The PDK used here is IHP SG13G2 with a modified .lib file: the timing, capacitance and power values were changed, while the .lef, .gds and wire RC files are unchanged. All results below are for the modified .lib, and differ from what the original PDK gives.

===== src/rtl/packetizer_pkg.sv =====
// Shared definitions for the 48-bit flit link framer and de-framer.
// Holds the marker values, the flit field offsets and the framer FSM states.
package packetizer_pkg;

    localparam int unsigned FlitW     = 48;
    localparam int unsigned MarkerW   = 16;
    localparam int unsigned PayloadW  = 16;
    localparam int unsigned PktIdW    = 8;
    localparam int unsigned FlitSeqW  = 8;

    localparam int unsigned MarkerLsb  = 32;
    localparam int unsigned PayloadLsb = 16;
    localparam int unsigned PktIdLsb   = 8;
    localparam int unsigned FlitSeqLsb = 0;

    localparam logic [MarkerW-1:0] MarkerHead = 16'hA5A5;
    localparam logic [MarkerW-1:0] MarkerBody = 16'h0000;
    localparam logic [MarkerW-1:0] MarkerTail = 16'hFFFF;

    typedef logic [FlitW-1:0] flit_t;

    typedef enum logic [1:0] {
        StIdle,
        StHead,
        StPayload
    } pkt_state_e;

    function automatic flit_t make_flit(input logic [MarkerW-1:0]  marker,
                                        input logic [PayloadW-1:0] payload,
                                        input logic [PktIdW-1:0]   pkt_id,
                                        input logic [FlitSeqW-1:0] flit_seq);
        return {marker, payload, pkt_id, flit_seq};
    endfunction

endpackage


===== src/rtl/packetizer_if.sv =====
// Source-word and flit-channel handshake bundle of the packetizer.
// The slave modport is the framer; the master modport is its environment.
interface packetizer_if;
    import packetizer_pkg::*;

    logic [PayloadW-1:0] data_in;
    logic                data_valid;
    logic                data_last;
    logic                data_ready;
    logic [7:0]          dest_id;
    flit_t               flitout;
    logic                flit_valid;
    logic                flit_ready;

    modport master (
        output data_in,
        output data_valid,
        output data_last,
        output dest_id,
        output flit_ready,
        input  data_ready,
        input  flitout,
        input  flit_valid
    );

    modport slave (
        input  data_in,
        input  data_valid,
        input  data_last,
        input  dest_id,
        input  flit_ready,
        output data_ready,
        output flitout,
        output flit_valid
    );

endinterface


===== src/rtl/packetizer_flit_out_reg.sv =====
// 48-bit valid/ready output register slice for the flit channel.
// The owner asserts load_i only when the slot is empty or being drained this cycle.
module packetizer_flit_out_reg
    import packetizer_pkg::*;
(
    input  logic  clk,
    input  logic  reset,
    input  logic  load_i,
    input  flit_t data_i,
    input  logic  ready_i,
    output flit_t data_o,
    output logic  valid_o
);

    flit_t data_q, data_d;
    logic  valid_q, valid_d;

    always_comb begin
        data_d  = data_q;
        valid_d = valid_q;
        if (load_i) begin
            data_d  = data_i;
            valid_d = 1'b1;
        end else if (ready_i) begin
            valid_d = 1'b0;
        end
    end

    always_ff @(posedge clk or posedge reset) begin
        if (reset) begin
            data_q  <= '0;
            valid_q <= 1'b0;
        end else begin
            data_q  <= data_d;
            valid_q <= valid_d;
        end
    end

    assign data_o  = data_q;
    assign valid_o = valid_q;

endmodule


===== src/rtl/packetizer.sv =====
// Transmit-side framer: wraps a stream of 16-bit payload words into head, body
// and tail flits, splitting packets that exceed MAX_WORDS words.
module packetizer
    import packetizer_pkg::*;
#(
    parameter logic [7:0]  SRC_ID    = 8'h00,
    parameter int unsigned MAX_WORDS = 16
) (
    input  logic         clk,
    input  logic         reset,
    packetizer_if.slave  bus,
    output logic         busy,
    output logic         len_err
);

    pkt_state_e state_q, state_d;
    logic [PktIdW-1:0]   pkt_id_q, pkt_id_d, pkt_id_cur;
    logic [FlitSeqW-1:0] seq_q, seq_d;
    logic [7:0]          word_cnt_q, word_cnt_d;
    logic                busy_q, busy_d;
    logic                len_err_q, len_err_d;

    logic  reg_free;
    logic  tail_acc;
    logic  data_ready;
    logic  word_acc;
    logic  last_slot;
    logic  load;
    flit_t load_flit;

    always_comb begin
        reg_free   = !bus.flit_valid || bus.flit_ready;
        tail_acc   = bus.flit_valid && bus.flit_ready &&
                     (bus.flitout[MarkerLsb +: MarkerW] == MarkerTail);
        data_ready = (state_q != StIdle) && reg_free;
        word_acc   = bus.data_valid && data_ready;
        last_slot  = ({1'b0, word_cnt_q} + 9'd1) == 9'(MAX_WORDS);
        // A head loaded as the tail leaves must already carry the next packet ID.
        pkt_id_cur = tail_acc ? pkt_id_q + 8'd1 : pkt_id_q;
    end

    always_comb begin
        state_d    = state_q;
        pkt_id_d   = pkt_id_cur;
        seq_d      = seq_q;
        word_cnt_d = word_cnt_q;
        busy_d     = busy_q && !tail_acc;
        len_err_d  = len_err_q;
        load       = 1'b0;
        load_flit  = '0;

        case (state_q)
            StIdle: begin
                if (bus.data_valid && reg_free) begin
                    load       = 1'b1;
                    load_flit  = make_flit(MarkerHead, {bus.dest_id, SRC_ID}, pkt_id_cur, 8'd0);
                    seq_d      = 8'd1;
                    word_cnt_d = 8'd0;
                    busy_d     = 1'b1;
                    state_d    = StHead;
                end
            end
            StHead, StPayload: begin
                // In StHead the register always holds the head, so reg_free means it left.
                if (state_q == StHead && reg_free) begin
                    state_d = StPayload;
                end
                if (word_acc) begin
                    load       = 1'b1;
                    seq_d      = seq_q + 8'd1;
                    word_cnt_d = word_cnt_q + 8'd1;
                    if (bus.data_last || last_slot) begin
                        load_flit = make_flit(MarkerTail, bus.data_in, pkt_id_cur, seq_q);
                        state_d   = StIdle;
                        if (!bus.data_last) begin
                            len_err_d = 1'b1;
                        end
                    end else begin
                        load_flit = make_flit(MarkerBody, bus.data_in, pkt_id_cur, seq_q);
                        state_d   = StPayload;
                    end
                end
            end
            default: state_d = StIdle;
        endcase
    end

    always_ff @(posedge clk or posedge reset) begin
        if (reset) begin
            state_q    <= StIdle;
            pkt_id_q   <= '0;
            seq_q      <= '0;
            word_cnt_q <= '0;
            busy_q     <= 1'b0;
            len_err_q  <= 1'b0;
        end else begin
            state_q    <= state_d;
            pkt_id_q   <= pkt_id_d;
            seq_q      <= seq_d;
            word_cnt_q <= word_cnt_d;
            busy_q     <= busy_d;
            len_err_q  <= len_err_d;
        end
    end

    packetizer_flit_out_reg u_out_reg (
        .clk     (clk),
        .reset   (reset),
        .load_i  (load),
        .data_i  (load_flit),
        .ready_i (bus.flit_ready),
        .data_o  (bus.flitout),
        .valid_o (bus.flit_valid)
    );

    assign bus.data_ready = data_ready;
    assign busy           = busy_q;
    assign len_err        = len_err_q;

endmodule


===== src/flat_wrapper.sv =====
// flat-port wrapper written by rule: the top's interface ports become plain ports
module packetizer_flat import packetizer_pkg::*;
#(
    parameter logic [7:0]  SRC_ID    = 8'h00,
    parameter int unsigned MAX_WORDS = 16
)
  (clk, reset, busy, len_err, bus_data_in, bus_data_valid, bus_data_last, bus_dest_id, bus_flit_ready, bus_data_ready, bus_flitout, bus_flit_valid);
  packetizer_if bus_i ();
  input  logic clk;
  input  logic reset;
  output logic busy;
  output logic len_err;
  input wire logic [$bits(bus_i.data_in)-1:0] bus_data_in;
  input wire logic [$bits(bus_i.data_valid)-1:0] bus_data_valid;
  input wire logic [$bits(bus_i.data_last)-1:0] bus_data_last;
  input wire logic [$bits(bus_i.dest_id)-1:0] bus_dest_id;
  input wire logic [$bits(bus_i.flit_ready)-1:0] bus_flit_ready;
  output wire logic [$bits(bus_i.data_ready)-1:0] bus_data_ready;
  output wire logic [$bits(bus_i.flitout)-1:0] bus_flitout;
  output wire logic [$bits(bus_i.flit_valid)-1:0] bus_flit_valid;
  assign bus_i.data_in = bus_data_in;
  assign bus_i.data_valid = bus_data_valid;
  assign bus_i.data_last = bus_data_last;
  assign bus_i.dest_id = bus_dest_id;
  assign bus_i.flit_ready = bus_flit_ready;
  assign bus_data_ready = bus_i.data_ready;
  assign bus_flitout = bus_i.flitout;
  assign bus_flit_valid = bus_i.flit_valid;
  packetizer #(.SRC_ID(SRC_ID), .MAX_WORDS(MAX_WORDS)) u_core (.clk(clk), .reset(reset), .bus(bus_i), .busy(busy), .len_err(len_err));
endmodule

===== config.mk =====
export PLATFORM = ihp-sg13g2
export DESIGN_NAME = packetizer_flat
export DESIGN_NICKNAME = d
export VERILOG_FILES = /design/src/rtl/packetizer_pkg.sv /design/src/rtl/packetizer_if.sv /design/src/rtl/packetizer_flit_out_reg.sv /design/src/rtl/packetizer.sv /design/src/flat_wrapper.sv
export SDC_FILE = /design/constraint.sdc
export NUM_CORES = 1
export LEC_CHECK = 0
export BUFFER_PORTS_ARGS = -buffer_cell sg13g2_buf_2
export CAP_MARGIN = 15
export CELL_PAD_IN_SITES_DETAIL_PLACEMENT = 0
export CELL_PAD_IN_SITES_GLOBAL_PLACEMENT = 2
export CORE_MARGIN = 18
export CORE_UTILIZATION = 43
export CTS_BUF_LIST = sg13g2_buf_8
export DETAILED_ROUTE_END_ITERATION = 10
export LIB_FILES = /design/modified/sg13g2_stdcell_typ_1p20V_25C.lib
export PLACE_DENSITY = 0.94
export SETUP_SLACK_MARGIN = 0.3
export SLEW_MARGIN = 15
export SYNTH_ARGS = -nofsm -noshare
export SYNTH_HDL_FRONTEND = slang
export SYNTH_HIERARCHICAL = 1
export SYNTH_SLANG_ARGS = --single-unit
export TNS_END_PERCENT = 20

===== constraint.sdc =====
create_clock -name clk -period 3.9 [get_ports clk]
set_input_delay 0.195 -clock clk [delete_from_list [all_inputs] [get_ports clk]]
set_output_delay 0.195 -clock clk [all_outputs]
set_load 0.02 [all_outputs]

===== ihp-sg13g2_excerpts/config.mk =====
# From ihp-sg13g2/config.mk (excerpt)
# A value set with ?= is a default, which the design's own settings replace.
export DONT_USE_CELLS += \
sg13g2_lgcp_1 \
sg13g2_sighold \
sg13g2_slgcp_1 \
sg13g2_dfrbp_2
export IO_PLACER_V ?= Metal2
export IO_PLACER_H ?= Metal3
export MIN_ROUTING_LAYER    ?= Metal2
export MAX_ROUTING_LAYER    ?= Metal5

===== ihp-sg13g2_excerpts/tech.lef =====
# From ihp-sg13g2/lef/sg13g2_tech.lef (excerpt)
LAYER Metal1
  TYPE ROUTING ;
  DIRECTION HORIZONTAL ;
  PITCH 0.42 ;
  WIDTH 0.16 ;
END Metal1
LAYER Metal2
  TYPE ROUTING ;
  DIRECTION VERTICAL ;
  PITCH 0.48 ;
  WIDTH 0.20 ;
END Metal2
LAYER Metal3
  TYPE ROUTING ;
  DIRECTION HORIZONTAL ;
  PITCH 0.42 ;
  WIDTH 0.20 ;
END Metal3
LAYER Metal4
  TYPE ROUTING ;
  DIRECTION VERTICAL ;
  PITCH 0.48 ;
  WIDTH 0.20 ;
END Metal4
LAYER Metal5
  TYPE ROUTING ;
  DIRECTION HORIZONTAL ;
  PITCH 0.42 ;
  WIDTH 0.20 ;
END Metal5
# From ihp-sg13g2/lef/sg13g2_stdcell.lef (excerpt)
SITE CoreSite
  CLASS CORE ;
  SIZE 0.48 BY 3.78 ;
END CoreSite

===== ihp-sg13g2_excerpts/setRC.tcl =====
# From ihp-sg13g2/setRC.tcl (excerpt)
# Resistance in kohm and capacitance in pF, per um of wire. Final timing uses extracted values instead.
set_layer_rc -layer Metal2 -resistance 2.53519E-03 -capacitance 1.69121E-04
set_layer_rc -layer Metal3 -resistance 1.54329E-03 -capacitance 1.82832E-04
set_layer_rc -layer Metal4 -resistance 6.31424E-04 -capacitance 1.66454E-04
set_layer_rc -layer Metal5 -resistance 6.84051E-04 -capacitance 8.57431E-05
set_wire_rc -signal -resistance 2.07259E-03 -capacitance 1.73072E-04
set_wire_rc -clock -resistance 2.48603E-03 -capacitance 1.44812E-04

===== ihp-sg13g2_excerpts/modified/cells.lib =====
/* modified .lib: these are not the original PDK's values */
/* An excerpt, not the whole library; the values are the modified ones that the flow read. It holds,
   for a selection of cell families, the type with the most total area after synthesis (run 1). It
   also covers part of the worst setup path after synthesis (run 1). Some of that path's arcs have
   their delay table, with only the index points near the path's slews and loads. Where several
   tables fit an arc's edges, the slowest sets its delay; tables that set no delay on this path are
   left out. Further tables are examples, with their first few index points only. Everything else is
   left out. */
/* /design/modified/sg13g2_stdcell_typ_1p20V_25C.lib (modified) */
library (sg13g2_stdcell_typ_1p20V_25C) {
  delay_model : table_lookup;
  capacitive_load_unit (1,pf);
  leakage_power_unit : "1pW";
  time_unit : "1ns";
  voltage_unit : "1V";
  nom_voltage : 1.2;
  power_lut_template (POWER_7x7ds1) {
    variable_1 : input_transition_time;
    variable_2 : total_output_net_capacitance;
  }
  lu_table_template (TIMING_DELAY_7x7ds1) {
    variable_1 : input_net_transition;
    variable_2 : total_output_net_capacitance;
  }
  power_lut_template (passive_POWER_7x1ds1) {
    variable_1 : input_transition_time;
  }
  cell (sg13g2_a21o_1) {
    area : 12.7008;
    cell_leakage_power : 148.798;
    pin (X) {
      direction : "output";
      function : "((A1*A2)+B1)";
      timing () {
        related_pin : "A1";
        timing_sense : positive_unate;
        timing_type : combinational;
        cell_rise (TIMING_DELAY_7x7ds1) {
          index_1 ("0.0186, 0.0966, 0.174");
          index_2 ("0.001, 0.0234");
          values ( \
            "0.079961, 0.149945", \
            "0.115477, 0.185584", \
            "0.140646, 0.211866" \
          );
        }
      }
    }
    pin (A1) {
      direction : "input";
      capacitance : 0.00217406;
    }
    pin (A2) {
      direction : "input";
      capacitance : 0.00224587;
    }
    pin (B1) {
      direction : "input";
      capacitance : 0.0021053;
    }
  }
  cell (sg13g2_and2_1) {
    area : 9.072;
    cell_leakage_power : 130.73;
    pin (X) {
      direction : "output";
      function : "(A*B)";
      timing () {
        related_pin : "A";
        timing_sense : positive_unate;
        timing_type : combinational;
        cell_rise (TIMING_DELAY_7x7ds1) {
          index_1 ("0.0186, 0.0966");
          index_2 ("0.001, 0.0234, 0.039");
          values ( \
            "0.0875127, 0.178308, 0.235996", \
            "0.130003, 0.222083, 0.279671" \
          );
        }
      }
      internal_power () {
        related_pin : "B";
        rise_power (POWER_7x7ds1) {
          index_1 ("0.0186, 0.0966");
          index_2 ("0.001, 0.0234, 0.039");
          values ( \
            "0.0121578, 0.012784, 0.0127876", \
            "0.0117742, 0.0123348, 0.0124847" \
          );
        }
      }
    }
    pin (A) {
      direction : "input";
      capacitance : 0.0020849;
    }
    pin (B) {
      direction : "input";
      capacitance : 0.00207962;
    }
  }
  cell (sg13g2_buf_16) {
    area : 45.36;
    cell_leakage_power : 1108.31;
    pin (X) {
      direction : "output";
      function : "A";
      timing () {
        related_pin : "A";
        timing_sense : positive_unate;
        timing_type : combinational;
        cell_rise (TIMING_DELAY_7x7ds1) {
          index_1 ("0.0186, 0.0966, 0.174");
          index_2 ("0.001, 0.3744, 0.624");
          values ( \
            "0.0582084, 0.13514, 0.180963", \
            "0.0973544, 0.175527, 0.221254", \
            "0.122747, 0.203016, 0.24854" \
          );
        }
      }
    }
    pin (A) {
      direction : "input";
      capacitance : 0.0165384;
    }
  }
  cell (sg13g2_dfrbpq_1) {
    area : 48.9888;
    cell_leakage_power : 571.778;
    pin (Q) {
      direction : "output";
      function : "IQ";
      timing () {
        related_pin : "CLK";
        timing_sense : non_unate;
        timing_type : rising_edge;
        cell_rise (TIMING_DELAY_7x7ds1) {
          index_1 ("0.0186, 0.0966");
          index_2 ("0.0234, 0.039, 0.0648");
          values ( \
            "0.21934, 0.262223, 0.333375", \
            "0.257105, 0.300103, 0.3709" \
          );
        }
      }
    }
    pin (CLK) {
      direction : "input";
      capacitance : 0.00235423;
      internal_power () {
        rise_power (passive_POWER_7x1ds1) {
          index_1 ("0.0186, 0.0966");
          values ( \
            "0.0162388, 0.0156709" \
          );
        }
      }
    }
    pin (D) {
      direction : "input";
      capacitance : 0.00120668;
    }
    pin (RESET_B) {
      direction : "input";
      capacitance : 0.00432366;
    }
    ff (IQ,IQN) {
      clear : "RESET_B'";
      clocked_on : "CLK";
      next_state : "D";
    }
  }
  cell (sg13g2_inv_1) {
    area : 5.4432;
    cell_leakage_power : 73.0837;
    pin (Y) {
      direction : "output";
      function : "!(A)";
      timing () {
        related_pin : "A";
        timing_sense : negative_unate;
        timing_type : combinational;
        cell_rise (TIMING_DELAY_7x7ds1) {
          index_1 ("0.0186, 0.0966, 0.174");
          index_2 ("0.001, 0.0234, 0.039");
          values ( \
            "0.020976, 0.0865948, 0.1307", \
            "0.0406301, 0.129927, 0.175789", \
            "0.0504485, 0.164251, 0.215462" \
          );
        }
      }
    }
    pin (A) {
      direction : "input";
      capacitance : 0.00278143;
    }
  }
  cell (sg13g2_mux2_1) {
    area : 18.144;
    cell_leakage_power : 312.851;
    pin (X) {
      direction : "output";
      function : "(!S*A0)+(S*A1)";
      timing () {
        related_pin : "S";
        timing_sense : negative_unate;
        timing_type : combinational;
        when : "(A0 * !A1)";
        cell_fall (TIMING_DELAY_7x7ds1) {
          index_1 ("0.0966, 0.174, 0.3294");
          index_2 ("0.001, 0.0234");
          values ( \
            "0.228749, 0.316536", \
            "0.257044, 0.344673", \
            "0.29763, 0.385385" \
          );
        }
      }
      internal_power () {
        related_pin : "S";
        rise_power (POWER_7x7ds1) {
          index_1 ("0.0186, 0.0966, 0.174");
          index_2 ("0.001, 0.0234, 0.039");
          values ( \
            "0.0144321, 0.0150372, 0.0150809", \
            "0.0142868, 0.0148613, 0.0149542", \
            "0.0142372, 0.0146991, 0.0147971" \
          );
        }
      }
    }
    pin (A0) {
      direction : "input";
      capacitance : 0.00244688;
    }
    pin (A1) {
      direction : "input";
      capacitance : 0.00253846;
    }
    pin (S) {
      direction : "input";
      capacitance : 0.00444427;
    }
  }
  cell (sg13g2_nand4_1) {
    area : 10.8864;
    cell_leakage_power : 66.8474;
    pin (Y) {
      direction : "output";
      function : "!(A*B*C*D)";
      timing () {
        related_pin : "D";
        timing_sense : negative_unate;
        timing_type : combinational;
        cell_fall (TIMING_DELAY_7x7ds1) {
          index_1 ("0.0966, 0.174");
          index_2 ("0.001, 0.0234");
          values ( \
            "0.120761, 0.321883", \
            "0.140415, 0.347914" \
          );
        }
      }
    }
    pin (A) {
      direction : "input";
      capacitance : 0.00301458;
    }
    pin (B) {
      direction : "input";
      capacitance : 0.00316086;
    }
    pin (C) {
      direction : "input";
      capacitance : 0.00318052;
    }
    pin (D) {
      direction : "input";
      capacitance : 0.00314931;
    }
  }
  cell (sg13g2_nor2_1) {
    area : 7.2576;
    cell_leakage_power : 72.9727;
    pin (Y) {
      direction : "output";
      function : "!(A+B)";
    }
    pin (A) {
      direction : "input";
      capacitance : 0.00367922;
    }
    pin (B) {
      direction : "input";
      capacitance : 0.00353206;
    }
  }
  cell (sg13g2_nor3_1) {
    area : 9.072;
    pin (Y) {
      direction : "output";
      function : "!(A+B+C)";
      timing () {
        related_pin : "A";
        timing_sense : negative_unate;
        timing_type : combinational;
        cell_rise (TIMING_DELAY_7x7ds1) {
          index_1 ("0.0186, 0.0966");
          index_2 ("0.001, 0.0234");
          values ( \
            "0.0982612, 0.352771", \
            "0.130995, 0.38782" \
          );
        }
      }
    }
    pin (A) {
      direction : "input";
      capacitance : 0.00364329;
    }
    pin (B) {
      direction : "input";
      capacitance : 0.00365693;
    }
    pin (C) {
      direction : "input";
      capacitance : 0.0035075;
    }
  }
  cell (sg13g2_o21ai_1) {
    area : 9.072;
    cell_leakage_power : 107.644;
    pin (Y) {
      direction : "output";
      function : "!((A1+A2)*B1)";
      timing () {
        related_pin : "A1";
        timing_sense : negative_unate;
        timing_type : combinational;
        cell_rise (TIMING_DELAY_7x7ds1) {
          index_1 ("0.0186, 0.0966");
          index_2 ("0.001, 0.0234");
          values ( \
            "0.0949149, 0.31755", \
            "0.135395, 0.363565" \
          );
        }
      }
    }
    pin (A1) {
      direction : "input";
      capacitance : 0.00320297;
    }
    pin (A2) {
      direction : "input";
      capacitance : 0.00317357;
    }
    pin (B1) {
      direction : "input";
      capacitance : 0.00304915;
    }
  }
  cell (sg13g2_or3_2) {
    area : 14.5152;
    cell_leakage_power : 195.943;
    pin (X) {
      direction : "output";
      function : "(A+B+C)";
      timing () {
        related_pin : "A";
        timing_sense : positive_unate;
        timing_type : combinational;
        cell_fall (TIMING_DELAY_7x7ds1) {
          index_1 ("0.0186, 0.0966, 0.174, 0.3294");
          index_2 ("0.001, 0.0468");
          values ( \
            "0.248991, 0.384159", \
            "0.289631, 0.42568", \
            "0.319915, 0.456462", \
            "0.367811, 0.508214" \
          );
        }
      }
    }
    pin (A) {
      direction : "input";
      capacitance : 0.00292183;
    }
    pin (B) {
      direction : "input";
      capacitance : 0.00284934;
    }
    pin (C) {
      direction : "input";
      capacitance : 0.00270828;
    }
  }
  cell (sg13g2_xnor2_1) {
    area : 14.5152;
    cell_leakage_power : 268.778;
    pin (Y) {
      direction : "output";
      function : "!(A^B)";
      timing () {
        related_pin : "A";
        timing_sense : non_unate;
        timing_type : combinational;
        cell_rise (TIMING_DELAY_7x7ds1) {
          index_1 ("0.0186, 0.0966");
          index_2 ("0.001, 0.0234");
          values ( \
            "0.0533082, 0.182687", \
            "0.080299, 0.214211" \
          );
        }
      }
    }
    pin (A) {
      direction : "input";
      capacitance : 0.0047223;
    }
    pin (B) {
      direction : "input";
      capacitance : 0.00427418;
    }
  }
}

(results with the modified .lib)
# [Word-level counts from Yosys, hierarchy flattened]
# Cells that the tools add are included.
[word_totals] output_inout_bits=52 reg_bits=77
[classes] addsub=4 bitwise=1 mux=23 n_eq_ne=7 n_reduce_logical=19
[op_table] op="$mux 48" n=3
[op_table] op="$pmux 48 s2" n=1
[op_table] op="$mux 8" n=5
[op_table] op="$pmux 8 s2" n=2
[op_table] op="$add 8x1->8 const B" n=3
[op_table] op="$eq 16x16->1 const B" n=1
[op_table] op="$add 8x1->9 const B" n=1
[op_table] op="$eq 9x5->1 const B" n=1
[op_table] op="$mux 2" n=4
[op_table] op="$logic_and 1x1->1" n=7
[op_table] op="$mux 1" n=6
[op_table] op="$reduce_bool 2->1" n=3
[op_table] op="$ne 2x1->1 const B" n=2
[op_table] op="$pmux 2 s2" n=1
[op_table] op="$reduce_and 4->1" n=1
[op_table] op="$ne 3x1->1 const B" n=1
[op_table] op="$reduce_and 3->1" n=1
[op_table] op="$eq 2x1->1 const B" n=1
[op_table] op="$eq 2x2->1 const B" n=1
[op_table] op="$logic_not 1->1" n=2
[op_table] op="$logic_not 2->1" n=1
[op_table] op="$logic_or 1x1->1" n=2
[op_table] op="$pmux 1 s2" n=1
[op_table] op="$reduce_and 2->1" n=1
[op_table] op="other kinds (2)" n=2

# [Depth between registers and ports, before layout]
# Gate-level depths: netlist (run 1).
[logic_depth] depth_word=7 depth_mapped=10

# [By module]
# Netlist (run 1), hierarchy kept.
[by_module_without_submodules] mod="packetizer_flit_out_reg" instances=1 area_per_inst_um2=3518.1 cells_each=106
[by_module_without_submodules] mod="packetizer" instances=1 area_per_inst_um2=3246.0 cells_each=217

# [Least setup slack after synthesis (run 1)]
# OpenSTA, ideal clock, no wires.
[synth_timing] path_kind="reg2reg" from="reg u_core.u_out_reg.data_q[36] (netlist: u_core/u_out_reg/data_o[36])" to="reg u_core.u_out_reg.data_q[15] (netlist: u_core/u_out_reg/data_o[15])" stages_incl_launch_ff=6 synth_period_minus_slack_ns=1.508 path_buffers=0 slack_ns=2.392 arrival_time_ns=1.382 path_cell_list="dfrbpq_1 nand4_1 or3_2 nor3_1 mux2_1 mux2_2"
[synth_between] elab_chain_len=6 word_cells_on_any_way=7 classes_between="eq/ne: 1; mux: 5; reduce/logical: 1"
[synth_rtl] item="from (decl)" line="packetizer_flit_out_reg.sv:15" text="flit_t data_q, data_d;"
[synth_rtl] item="from (signal assigned)" line="packetizer_flit_out_reg.sv:34" text="data_q <= data_d;"
[synth_rtl] item="$eq 16x16->1 *" line="packetizer.sv:34" text="(bus.flitout[MarkerLsb +: MarkerW] == MarkerTail);"
[synth_rtl] item="$logic_and 1x1->1 *" line="packetizer.sv:33" text="tail_acc = bus.flit_valid && bus.flit_ready &&"
[synth_rtl] item="$mux 8 *" line="packetizer.sv:39" text="pkt_id_cur = tail_acc ? pkt_id_q + 8'd1 : pkt_id_q;"
[synth_rtl] item="$mux 48" line="packetizer.sv:72" text="if (bus.data_last || last_slot) begin"
[synth_rtl] item="$mux 48" line="packetizer.sv:68" text="if (word_acc) begin"
[synth_rtl] item="$pmux 48 s2 *" line="packetizer.sv:52" text="case (state_q)"
[synth_rtl] item="net u_core.load_flit[15]" line="packetizer.sv:29" text="flit_t load_flit;"
# The timed path passes the listed nets; every way through them passes the cells marked *.
# A chain may end at the register's enable or synchronous reset.

# [Final worst setup path (run 1)]
[layout_timing] from="reg u_core.u_out_reg.valid_q (netlist: u_core/u_out_reg/valid_o)" to="reg u_core.u_out_reg.data_q[45] (netlist: u_core/u_out_reg/data_o[45])"
[layout_between] elab_chain_len=6 word_cells_on_any_way=11 classes_between="mux: 6; reduce/logical: 5"
[layout_rtl] item="from (decl)" line="packetizer_flit_out_reg.sv:16" text="logic valid_q, valid_d;"
[layout_rtl] item="from (signal assigned)" line="packetizer_flit_out_reg.sv:35" text="valid_q <= valid_d;"
[layout_rtl] item="$logic_not 1->1 *" line="packetizer.sv:32" text="reg_free = !bus.flit_valid || bus.flit_ready;"
[layout_rtl] item="$logic_or 1x1->1 *" line="packetizer.sv:32"
[layout_rtl] item="$logic_and 1x1->1" line="packetizer.sv:35" text="data_ready = (state_q != StIdle) && reg_free;"
[layout_rtl] item="$logic_and 1x1->1" line="packetizer.sv:36" text="word_acc = bus.data_valid && data_ready;"
[layout_rtl] item="$mux 48 or $mux 1 (tied branches)" line="packetizer.sv:68"
[layout_rtl] item="$pmux 48 s2 or $pmux 1 s2 (tied branches)" line="packetizer.sv:52"
# Every way passes the cells marked *; elsewhere a longest branch is shown, timed or not.

# [Cells and area after synthesis (run 1), for the excerpt's cell types]
[synth_cells_by_type] cell="dfrbpq_1" n=77 total_area_um2=3772.1
[synth_cells_by_type] cell="mux2_1" n=44 total_area_um2=798.3
[synth_cells_by_type] cell="and2_1" n=27 total_area_um2=244.9
[synth_cells_by_type] cell="a21o_1" n=12 total_area_um2=152.4
[synth_cells_by_type] cell="nand4_1" n=13 total_area_um2=141.5
[synth_cells_by_type] cell="buf_16" n=3 total_area_um2=136.1
[synth_cells_by_type] cell="nor2_1" n=17 total_area_um2=123.4
[synth_cells_by_type] cell="xnor2_1" n=8 total_area_um2=116.1
[synth_cells_by_type] cell="o21ai_1" n=10 total_area_um2=90.7
[synth_cells_by_type] cell="inv_1" n=16 total_area_um2=87.1
[synth_cells_by_type] cell="nor3_1" n=5 total_area_um2=45.4
[synth_cells_by_type] cell="or3_2" n=2 total_area_um2=29.0
[synth_cells_by_type] cell="other types (19)" n=89 total_area_um2=1027.0
[synth_cells_by_type] cell="total" n=323 total_area_um2=6764.1

# [Worst setup path after synthesis (run 1), arc by arc]
# OpenSTA, ideal clock, no wires.
[synth_launch] path_kind="reg2reg" launch_clk_at_ns=0.0000
[synth_path_arcs] cell="dfrbpq_1" pins="CLK to Q" edge_in_out="rise to rise" input_transition_ns=0.0000 fanout=3 output_load_pF=0.0258 cell_delay_ns=0.2168 t_out_ns=0.2168
[synth_path_arcs] cell="nand4_1" pins="D to Y" edge_in_out="rise to fall" input_transition_ns=0.1115 fanout=2 output_load_pF=0.0066 cell_delay_ns=0.1752 t_out_ns=0.3920
[synth_path_arcs] cell="or3_2" pins="A to X" edge_in_out="fall to fall" input_transition_ns=0.1336 fanout=2 output_load_pF=0.0119 cell_delay_ns=0.3364 t_out_ns=0.7284
[synth_path_arcs] cell="nor3_1" pins="A to Y" edge_in_out="fall to rise" input_transition_ns=0.0831 fanout=2 output_load_pF=0.0088 cell_delay_ns=0.2144 t_out_ns=0.9428
[synth_path_arcs] cell="mux2_1" pins="S to X" edge_in_out="rise to fall" input_transition_ns=0.1945 fanout=1 output_load_pF=0.0025 cell_delay_ns=0.2683 t_out_ns=1.2111
[synth_path_arcs] cell="mux2_2" pins="A1 to X" edge_in_out="fall to fall" input_transition_ns=0.0452 fanout=1 output_load_pF=0.0012 cell_delay_ns=0.1714 t_out_ns=1.3824
[synth_capture] arrival_time_ns=1.3824 required_ns=3.7741 slack_ns=2.3916

(results with the modified .lib)
==> results.sh, run 1 <==
export IMPL_violations="fanout limit"
export IMPL_tap_cells=0
export IMPL_path_max_fanout=8
export IMPL_syn_area_mm2=0.006764
export IMPL_place_ws_ps=2141
export IMPL_ctsResizeCount=0
export IMPL_fp_dieArea_mm2=0.02606
export IMPL_num_rows=32
export IMPL_grt_pass1_vias=2847
export IMPL_max_freq_ghz=0.5668
export IMPL_ir_drop_v=0.003027
export IMPL_p_int_mw=2.426
export IMPL_grt_ovfl_total=0
export IMPL_clk_path_buf_depth=2
export IMPL_routed_wl_metal4_um=243
export IMPL_gp_congestion=0.5619
export IMPL_worstReg2RegStart="u_core/u_out_reg/valid_o$_DFFE_PP0P_"
export IMPL_wl_metal2_um=5834
export IMPL_power_density_mw_per_mm2=374.4
export IMPL_r2r_slack_ps=2140
export IMPL_yosysWarnings=5
export IMPL_reg2reg_to="u_core/u_out_reg/data_o[45]$_DFFE_PP0P_"
export IMPL_fin_skew_ps=3.524
export IMPL_crit_arrival_ps=1870
export IMPL_leakagePower_nw=398.2
export IMPL_hold_viol=0
export IMPL_crit_end="u_core/u_out_reg/data_o[45]$_DFFE_PP0P_"
export IMPL_crit_type="flip-flop to flip-flop"
export IMPL_wl_um=11680
export IMPL_drtPass1Iterations=4
export IMPL_layout_drive_gt1_share_pct=25.46
export IMPL_synth_seq_cells=77
export IMPL_synth_top_area_share_pct=55.77
export IMPL_worst_slack_ps=2136
export IMPL_r2r_cells=5
export IMPL_maxCapViolations=0
export IMPL_fin_crit_sh_pct=45.24
export IMPL_ant_nets=0
export IMPL_outcome="finished with violations"
export IMPL_tightest_slew_ps=511.2
export IMPL_cts_root_buf="buf_8"
export IMPL_cts_tree="done"
export IMPL_syn_area_per_cell_um2=20.94
export IMPL_ioPinCount=81
export IMPL_diodes=0
export IMPL_drt_initial_drc_count=157
export IMPL_ctsHoldBuffers=0
export IMPL_area_growth_pct=14.78
export IMPL_yosysUniqueCellTypes=31
export IMPL_postCtsSetupBuffers=0
export IMPL_swShare_pct=16.53
export IMPL_p_seq_share_pct=67.3
export IMPL_route_metal3_wl_um=5605
export IMPL_fp_coreArea_mm2=0.01510
export IMPL_final_util_pct=51.43
export IMPL_report_final_slew_viol_count=0
export IMPL_seq_area_frac_synth_pct=55.77
export IMPL_clk_pin_slew_ps=30
export IMPL_start_util_pct=44.81
export IMPL_cp_end_kind="flip-flop"
export IMPL_grt_setup_unrepaired="false"
export IMPL_wl_per_cell_um=27.04
export IMPL_setup_violations_final=0
export IMPL_grt_pass1_wl_um=18400
export IMPL_critical_path_required_ps=4010
export IMPL_nets=460
export IMPL_slew_headroom_pct=79.61
export IMPL_die_h_um=161.4
export IMPL_grtUsageTotal_pct=6.308
export IMPL_cts_sinks=77
export IMPL_place_hpwl_um=9169
export IMPL_finalCriticalPeriod_ps=1764
export IMPL_synth_nets=352
export IMPL_clock_latency_ps=230
export IMPL_portBuffers=80
export IMPL_grt_max_degree=17
export IMPL_grt_antenna_before_repair=0
export IMPL_startpoint="u_core/u_out_reg/valid_o$_DFFE_PP0P_"
export IMPL_pwr_share_clk_pct=15.7
export IMPL_yosys_area_top_type="dfrbpq_1"
export IMPL_tns_ps=0
export IMPL_vias=2620
export IMPL_vias_per_cell=6.065
export IMPL_pwr_share_comb_pct=16.9
export IMPL_netSwitchingPower_mw=0.4803
export IMPL_start_kind="flip-flop"
export IMPL_synthCells=323
export IMPL_cts_buffers=17
export IMPL_die_w_um=161.4
export IMPL_hold_path_class="input pin to flip-flop"
export IMPL_synth_area_top_cells="dfrbpq_1, mux2_1, and2_1"
export IMPL_route_detailed_drc=0
export IMPL_placedCellCount=412
export IMPL_stdcell_count=432
export IMPL_h_tree_depth=4
export IMPL_drv_fanout=1
power by group through the flow:
| stage | clock network (mW) | logic [mW] | registers, mW |
|---|---|---|---|
| global placement | 0 | 0.491 | 1.97 |
| finish | 0.457 | 0.492 | 1.96 |
| global route | 0.500 | 0.531 | 1.97 |
| floorplan | 0 | 0.319 | 2.02 |
| CTS | 0.469 | 0.500 | 1.96 |
| detailed placement | 0 | 0.497 | 1.97 |
cell usage after synthesis:
master and count:
dfrbpq_1 77, mux2_1 44, and2_1 27, nand2_1 17, nor2_1 17, inv_1 16, a21oi_1 14, nand4_1 13
a21o_1 12, o21ai_1 10, mux2_2 9, nand3_1 8, xnor2_1 8, buf_1 5, nor3_1 5, nor4_1 5
and4_1 4, buf_2 4, buf_8 4, buf_16 3, buf_4 3, nand2b_1 3, nand3b_1 2, nor2b_1 2
or3_1 2, or3_2 2, or4_1 2, xor2_1 2, and3_1 1, nor2b_2 1, nor4_2 1
cells by family (layout without fill, tap and decap cells):
logic type             Yosys count  count (layout)  synth area share [%]
XOR/XNOR                        10              10                 2.146
buffers and inverters           35             144                 6.411
multiplexers                    53              53                 14.46
AO/OA/AOI/OAI                   36              36                 5.472
flip-flops                      77              77                 55.77
AND/OR/NAND/NOR                112             112                 15.75
placed cells by master, fill, tap and decap left out, drive strengths merged:
| master | instances |
|---|---|
| and3 | 1 |
| a21o | 12 |
| nand4 | 13 |
| xnor2 | 8 |
| nand3b | 2 |
| xor2 | 2 |
| a21oi | 14 |
| nor2b | 3 |
| buf | 125 |
| nor2 | 17 |
| o21ai | 10 |
| nor4 | 6 |
| nand2 | 17 |
| or4 | 2 |
| nand3 | 8 |
| dfrbpq | 77 |
| or3 | 4 |
| and4 | 4 |
| nor3 | 5 |
| nand2b | 3 |
| inv | 19 |
| mux2 | 53 |
| and2 | 27 |
area by class of cell:
class                      instances  area [um^2]
inverter                          16        87.09
fill                             847         7332
timing repair buffer             108        929.0
clock buffer                      17        401.0
sequential                        77         3772
multi-input combinational        211         2558
clock inverter                     3        16.33
how the worst min path moves through the flow:
stage                                startpoint                     endpoint  cells after the start
finish                            bus_data_last   u_core/len_err$_DFFE_PP0P_                      2
detailed placement   u_core/len_err$_DFFE_PP0P_   u_core/len_err$_DFFE_PP0P_                      2
CTS                               bus_data_last   u_core/len_err$_DFFE_PP0P_                      2
floorplan           u_core/seq_q[0]$_DFFE_PP0P_  u_core/seq_q[0]$_DFFE_PP0P_                      2
global placement     u_core/len_err$_DFFE_PP0P_   u_core/len_err$_DFFE_PP0P_                      2
global route                      bus_data_last   u_core/len_err$_DFFE_PP0P_                      2
layer usage:
metal   global-route usage (%)  vias up  part of all wire (%)
Metal5                       0        -                     0
Metal3                   10.65       38                    48
Metal4                  0.2618        0                   2.1
Metal2                   14.80     1182                    50
Metal1                       -     1400                     -
registers in the layout, indices dropped and copies added, names as in the netlist:
register                  cells
u_core/busy                   1
u_core/len_err                1
u_core/pkt_id_q               8
u_core/seq_q                  8
u_core/state_q                2
u_core/u_out_reg/data_o      48
u_core/u_out_reg/valid_o      1
u_core/word_cnt_q             8
metrics by stage:
| stage | hold slack, ps | area [um^2] | power [mW] |
|---|---|---|---|
| floorplan | 283.6 | 6764 | 2.335 |
| global placement | 289.3 | 7347 | 2.463 |
| detailed placement | 293.4 | 7347 | 2.471 |
| CTS | 126.4 | 7764 | 2.928 |
| global route | 130.0 | 7764 | 3.005 |
| finish | 140.0 | 7764 | 2.906 |
worst max-delay path, cell delays in order (launching register included):
cell,delay (ps)
dfrbpq_1,210
nor2b_2,200
nor3_1,470
nand2b_1,310
nand2b_1,260
mux2_1,190
(Power assumes the default switching activity.)
==> run 2, diff against run 1 <==
--- a/config.mk
+++ b/config.mk
@@ -10,11 +10,11 @@
 export CELL_PAD_IN_SITES_DETAIL_PLACEMENT = 0
 export CELL_PAD_IN_SITES_GLOBAL_PLACEMENT = 2
 export CORE_MARGIN = 18
-export CORE_UTILIZATION = 43
+export CORE_UTILIZATION = 36
 export CTS_BUF_LIST = sg13g2_buf_8
 export DETAILED_ROUTE_END_ITERATION = 10
 export LIB_FILES = /design/modified/sg13g2_stdcell_typ_1p20V_25C.lib
-export PLACE_DENSITY = 0.94
+export PLACE_DENSITY = 0.84
 export SETUP_SLACK_MARGIN = 0.3
 export SLEW_MARGIN = 15
 export SYNTH_ARGS = -nofsm -noshare
==> constraint.sdc (replaced) <==
create_clock -name clk -period 1.47 [get_ports clk]
set_input_delay 0.0735 -clock clk [delete_from_list [all_inputs] [get_ports clk]]
set_output_delay 0.0735 -clock clk [all_outputs]
set_load 0.02 [all_outputs]
(results with the modified .lib)
==> results.sh, run 2 (same netlist as run 1, synthesis figures left out) <==
export IMPL_outcome="finished with violations"
export IMPL_violations="fanout limit, setup timing"
export IMPL_layout_common_cells="buf_2, dfrbpq_1, buf_1, mux2_1, inv_1"
export IMPL_wl_um=13450
export IMPL_finalCriticalPeriod_ps=1483
export IMPL_path_max_fanout=5
export IMPL_die_w_um=173.1
export IMPL_top_usage_layer="Metal2"
export IMPL_fp_dieArea_mm2=0.02996
export IMPL_r2r_slack_ps=-10
export IMPL_grt_pass1_vias=3197
export IMPL_wl_per_cell_um=26.95
export IMPL_worstReg2RegStart="u_core/u_out_reg/data_o[39]$_DFFE_PP0P_"
export IMPL_grt_metal4_usage_pct=0
export IMPL_place_ws_ps=-38.79
export IMPL_num_rows=36
export IMPL_cts_buffers=17
export IMPL_seq_area_mm2=0.003803
export IMPL_power_density_mw_per_mm2=936.6
export IMPL_portBuffers=80
export IMPL_min_from="bus_data_last"
export IMPL_leakagePower_nw=528.1
export IMPL_report_final_slew_viol_count=0
export IMPL_whs_path_depth=2
export IMPL_hold_path_class="input pin to flip-flop"
export IMPL_gp_congestion=0.5528
export IMPL_ioPinCount=81
export IMPL_maxCapViolations=0
export IMPL_diodes=0
export IMPL_fin_skew_ps=5.322
export IMPL_grtUsageTotal_pct=6.188
export IMPL_ctsHoldBuffers=0
export IMPL_grt_max_degree=17
export IMPL_clk_pin_slew_ps=30
export IMPL_critical_path_required_ps=1580
export IMPL_tap_cells=0
export IMPL_final_util_pct=46.64
export IMPL_layout_drive_gt1_share_pct=35.67
export IMPL_reg2reg_to="u_core/u_out_reg/data_o[11]$_DFFE_PP0P_"
export IMPL_largest_reg_flops=48
export IMPL_r2r_cells=6
export IMPL_grt_ovfl_total=0
export IMPL_ir_drop_v=0.008145
export IMPL_area_growth_pct=28.35
export IMPL_h_tree_depth=4
export IMPL_grt_antenna_before_repair=0
export IMPL_hold_viol=0
export IMPL_setup_violations_final=1
export IMPL_nFillCells=1101
export IMPL_drv_fanout=1
export IMPL_fp_coreArea_mm2=0.01862
export IMPL_vias_per_cell=5.756
export IMPL_crit_type="flip-flop to flip-flop"
export IMPL_drtPass1Iterations=4
export IMPL_slew_headroom_pct=89.87
export IMPL_metal2_usage_pct=14.64
export IMPL_max_freq_ghz=0.6741
export IMPL_place_hpwl_um=9823
export IMPL_cts_tree="done"
export IMPL_clock_latency_ps=230
export IMPL_grt_pass1_wl_um=21260
export IMPL_crit_arrival_ps=1590
export IMPL_start_util_pct=36.34
export IMPL_ant_nets=0
export IMPL_route_detailed_drc=0
export IMPL_tightest_slew_ps=253.9
export IMPL_metal3_usage_pct=10.56
export IMPL_holdPathEnd="u_core/len_err$_DFFE_PP0P_"
export IMPL_die_h_um=173.1
export IMPL_drt_initial_drc_count=74
export IMPL_cts_sinks=77
export IMPL_cp_end_kind="flip-flop"
export IMPL_final_common_cell="buf_2"
export IMPL_clk_path_buf_depth=2
export IMPL_vias=2872
export IMPL_worst_slack_ps=-13.45
export IMPL_start_kind="flip-flop"
export IMPL_cts_root_buf="buf_8"
export IMPL_multi_input_area_mm2=0.002665
export IMPL_nets=515
export IMPL_fin_crit_sh_pct=100.9
export IMPL_grt_setup_unrepaired="true"
[run 2: layout make-up]
cell class,instances,share of cell area (%)
clock buffers,17,4.619
clock inverters,15,0.9404
inverters,16,1.066
multi-input cells,211,30.70
flip-flops and latches,77,43.80
repair buffers,163,18.87
[run 2: stage by stage]
step	TNS (ps)	instance area (um^2)	total power, mW	hold slack (ps)	cells
after floorplan	0	6802	6.224	173.8	323
after global placement	0	7633	6.624	254.6	436
after detailed placement	-45.63	7633	6.652	258.7	436
after CTS	0	8339	8.035	17.96	487
after global routing	-761.2	8682	8.413	25.79	499
final	-13.45	8682	8.132	18.33	499
[run 2: what timing repair did]
action | CTS | global route
gates resized for setup | 12 | 45
pin swaps | 10 | 27
gates cloned | 0 | 0
setup buffers | 19 | 12
setup endpoints to repair | 70 | 73
[run 2: report_power, final]
| group | switching (mW) | internal, mW |
|---|---|---|
| logic | 0.692 | 0.916 |
| registers | 0.186 | 5.03 |
| clock network | 0.549 | 0.753 |
[run 2: critical path, stage by stage (launching register included)]
cell and delay, ps:
dfrbpq_2 190, nand4_1 170, or3_2 370, buf_2 130, o21ai_1 190, a21oi_1 120
mux2_2 190
[run 2: metal layers]
metal | part of all wire [%] | wire, um
Metal5 | 0 | 0
Metal4 | 1.3 | 180
Metal3 | 48 | 6451
Metal2 | 51 | 6815
[run 2: worst max-delay path by stage]
stage,from,end,cells after the start
floorplan,u_core/u_out_reg/data_o[39]$_DFFE_PP0P_,u_core/u_out_reg/data_o[13]$_DFFE_PP0P_,6
finish,u_core/u_out_reg/data_o[39]$_DFFE_PP0P_,u_core/u_out_reg/data_o[11]$_DFFE_PP0P_,6
global route,u_core/u_out_reg/data_o[46]$_DFFE_PP0P_,u_core/u_out_reg/data_o[10]$_DFFE_PP0P_,6
global placement,u_core/u_out_reg/data_o[39]$_DFFE_PP0P_,u_core/u_out_reg/data_o[13]$_DFFE_PP0P_,6
detailed placement,u_core/u_out_reg/data_o[39]$_DFFE_PP0P_,u_core/u_out_reg/data_o[13]$_DFFE_PP0P_,6
CTS,u_core/u_out_reg/data_o[36]$_DFFE_PP0P_,u_core/u_out_reg/data_o[10]$_DFFE_PP0P_,6
==> run 3, diff against run 2 <==
--- a/config.mk
+++ b/config.mk
@@ -5,16 +5,17 @@
 export SDC_FILE = /design/constraint.sdc
 export NUM_CORES = 1
 export LEC_CHECK = 0
-export BUFFER_PORTS_ARGS = -buffer_cell sg13g2_buf_2
 export CAP_MARGIN = 15
 export CELL_PAD_IN_SITES_DETAIL_PLACEMENT = 0
 export CELL_PAD_IN_SITES_GLOBAL_PLACEMENT = 2
 export CORE_MARGIN = 18
-export CORE_UTILIZATION = 36
+export CORE_UTILIZATION = 40
 export CTS_BUF_LIST = sg13g2_buf_8
+export CTS_CLUSTER_DIAMETER = 50
 export DETAILED_ROUTE_END_ITERATION = 10
+export DONT_BUFFER_PORTS = 1
 export LIB_FILES = /design/modified/sg13g2_stdcell_typ_1p20V_25C.lib
-export PLACE_DENSITY = 0.84
+export PLACE_DENSITY = 0.83
 export SETUP_SLACK_MARGIN = 0.3
 export SLEW_MARGIN = 15
 export SYNTH_ARGS = -nofsm -noshare
(results with the modified .lib)
==> results.sh, run 3 (same netlist as run 1, synthesis figures left out) <==
export IMPL_cts_root_buf="buf_8"
export IMPL_fp_dieArea_mm2=0.02757
export IMPL_outcome="finished with violations"
export IMPL_netSwitchingPower_mw=1.398
export IMPL_cp_end_kind="flip-flop"
export IMPL_crit_buf_inv=1
export IMPL_start_util_pct=40.61
export IMPL_drtPass1Iterations=4
export IMPL_layout_common_cells="dfrbpq_1, buf_1, mux2_1, buf_8, inv_1"
export IMPL_die_w_um=166.0
export IMPL_gp_congestion=0.5621
export IMPL_maxCapViolations=0
export IMPL_place_hpwl_um=9156
export IMPL_cts_sinks=77
export IMPL_drt_initial_drc_count=66
export IMPL_reg2reg_to="u_core/u_out_reg/data_o[15]$_DFFE_PP0P_"
export IMPL_wl_um=12420
export IMPL_stdcell_count=429
export IMPL_placed_area_mm2=0.006993
export IMPL_slowest_delay_ps=320
export IMPL_vias=2545
export IMPL_nets=445
export IMPL_diodes=0
export IMPL_crit_end="u_core/u_out_reg/data_o[15]$_DFFE_PP0P_"
export IMPL_tightest_slew_ps=314.1
export IMPL_fp_coreArea_mm2=0.01666
export IMPL_startpoint="u_core/u_out_reg/data_o[46]$_DFFE_PP0P_"
export IMPL_grt_pass1_vias=2748
export IMPL_grt_setup_unrepaired="true"
export IMPL_crit_arrival_ps=1540
export IMPL_cts_tree="done"
export IMPL_report_final_slew_viol_count=0
export IMPL_h_tree_depth=4
export IMPL_ant_nets=0
export IMPL_p_seq_share_pct=66.1
export IMPL_worstReg2RegStart="u_core/u_out_reg/data_o[46]$_DFFE_PP0P_"
export IMPL_largest_reg_flops=48
export IMPL_grt_max_degree=17
export IMPL_final_util_pct=49.03
export IMPL_place_ws_ps=0.9698
export IMPL_area_growth_pct=20.73
export IMPL_max_freq_ghz=0.7009
export IMPL_p_int_mw=6.628
export IMPL_stdcell_area_mm2=0.008167
export IMPL_grt_ovfl_total=0
export IMPL_start_kind="flip-flop"
export IMPL_leakagePower_nw=462.7
export IMPL_drv_fanout=1
export IMPL_critPathSlowestCell="or3_2"
export IMPL_swShare_pct=17.42
export IMPL_route_detailed_drc=0
export IMPL_worst_slack_ps=43.17
export IMPL_grt_pass1_wl_um=19170
export IMPL_fin_crit_sh_pct=97.06
export IMPL_r2r_slack_ps=40
export IMPL_path_depth=6
export IMPL_r2r_cells=6
export IMPL_crit_family="simple AND/OR/NAND/NOR gates"
export IMPL_placedCellCount=369
export IMPL_power_density_mw_per_mm2=982.8
export IMPL_tap_cells=0
export IMPL_vias_per_cell=5.932
export IMPL_critical_path_required_ps=1580
export IMPL_path_max_fanout=7
export IMPL_clk_path_buf_depth=2
export IMPL_cts_buffers=17
export IMPL_fin_skew_ps=8.247
export IMPL_grt_antenna_before_repair=0
export IMPL_num_rows=34
export IMPL_clk_pin_slew_ps=30
export IMPL_path_cells="nand4_1 > or3_2 > buf_8 > nor3_2 > mux2_1 > mux2_2"
export IMPL_pwr_share_clk_pct=16.0
export IMPL_wl_per_cell_um=28.95
export IMPL_layout_drive_gt1_share_pct=23.08
export IMPL_portBuffers=0
export IMPL_ioPinCount=81
export IMPL_die_h_um=166.0
export IMPL_grtUsageTotal_pct=6.234
export IMPL_slew_headroom_pct=87.47
export IMPL_clock_latency_ps=240
export IMPL_finalCriticalPeriod_ps=1427
export IMPL_final_common_cell="dfrbpq_1"
export IMPL_crit_type="flip-flop to flip-flop"
export IMPL_hold_path_class="input pin to async pin"
export IMPL_pwr_share_comb_pct=17.9
export IMPL_violations="fanout limit"
export IMPL_hold_viol=0
export IMPL_ir_drop_v=0.007658
export IMPL_setup_violations_final=0
==> run 3: cell count changes in the layout (fill, tap and decap cells not counted), sizes merged <==
cell / before / now
buf: 180 / 108
dlygate4sd3: 0 / 2
==> run 3: worst reg2reg max path, stage by stage, from the launching register on <==
cell      delay, ps
dfrbpq_2        180
nand4_1         150
or3_2           320
buf_8           110
nor3_2          110
mux2_1          250
mux2_2          180
==> run 3: metrics by stage <==
step / setup TNS [ps] / hold slack (ps) / total power [mW]
6_report: 0 / 24.07 / 8.026
5_1_grt: -279.1 / 4.960 / 8.306
4_1_cts: -4.714 / 24.04 / 7.917
3_5_place_dp: 0 / 179.1 / 6.507
3_3_place_gp: 0 / 179.6 / 6.483
2_1_floorplan: 0 / 173.8 / 6.224
==> run 3: repair_timing <==
action                                  CTS  global route
resized for setup                        28            46
endpoints found under the setup margin   71            72
pin swaps                                18            41
setup buffers                            17             9
hold buffers                              2             0
endpoints found under the hold margin     2             0
==> run 3: how the worst min path moves through the flow <==
stage	from	to	slack [ps]	cells past startpoint
final	reset	u_core/word_cnt_q[2]$_DFFE_PP0P_	20	1
after global routing	bus_data_valid	u_core/word_cnt_q[1]$_DFFE_PP0P_	5	3
after CTS	reset	u_core/word_cnt_q[2]$_DFFE_PP0P_	20	1
after detailed placement	bus_data_last	u_core/len_err$_DFFE_PP0P_	180	1
after global placement	bus_data_last	u_core/len_err$_DFFE_PP0P_	180	1
after floorplan	bus_data_last	u_core/len_err$_DFFE_PP0P_	170	1
==> run 3: layout make-up <==
cell class | count | area (um^2)
repair buffers | 93 | 1109
multi-input cells | 211 | 2682
inverters | 16 | 94.35
fillers | 931 | 8490
flip-flops and latches | 77 | 3799
clock inverters | 15 | 81.65
clock buffers | 17 | 401.0
==> run 3: power groups by stage <==
stage | sequential (mW) | clock (mW) | combinational (mW)
floorplan | 5.37 | 0 | 0.850
detailed placement | 5.34 | 0 | 1.17
finish | 5.31 | 1.28 | 1.43
global route | 5.35 | 1.40 | 1.55
global placement | 5.33 | 0 | 1.15
CTS | 5.31 | 1.31 | 1.29
==> run 3: layer usage <==
metal	track usage [%]	vias to the layer above	routed length [um]
Metal5	0	-	0
Metal3	10.26	16	5829
Metal1	-	1378	-
Metal2	15.17	1151	6477
Metal4	0.09859	0	112
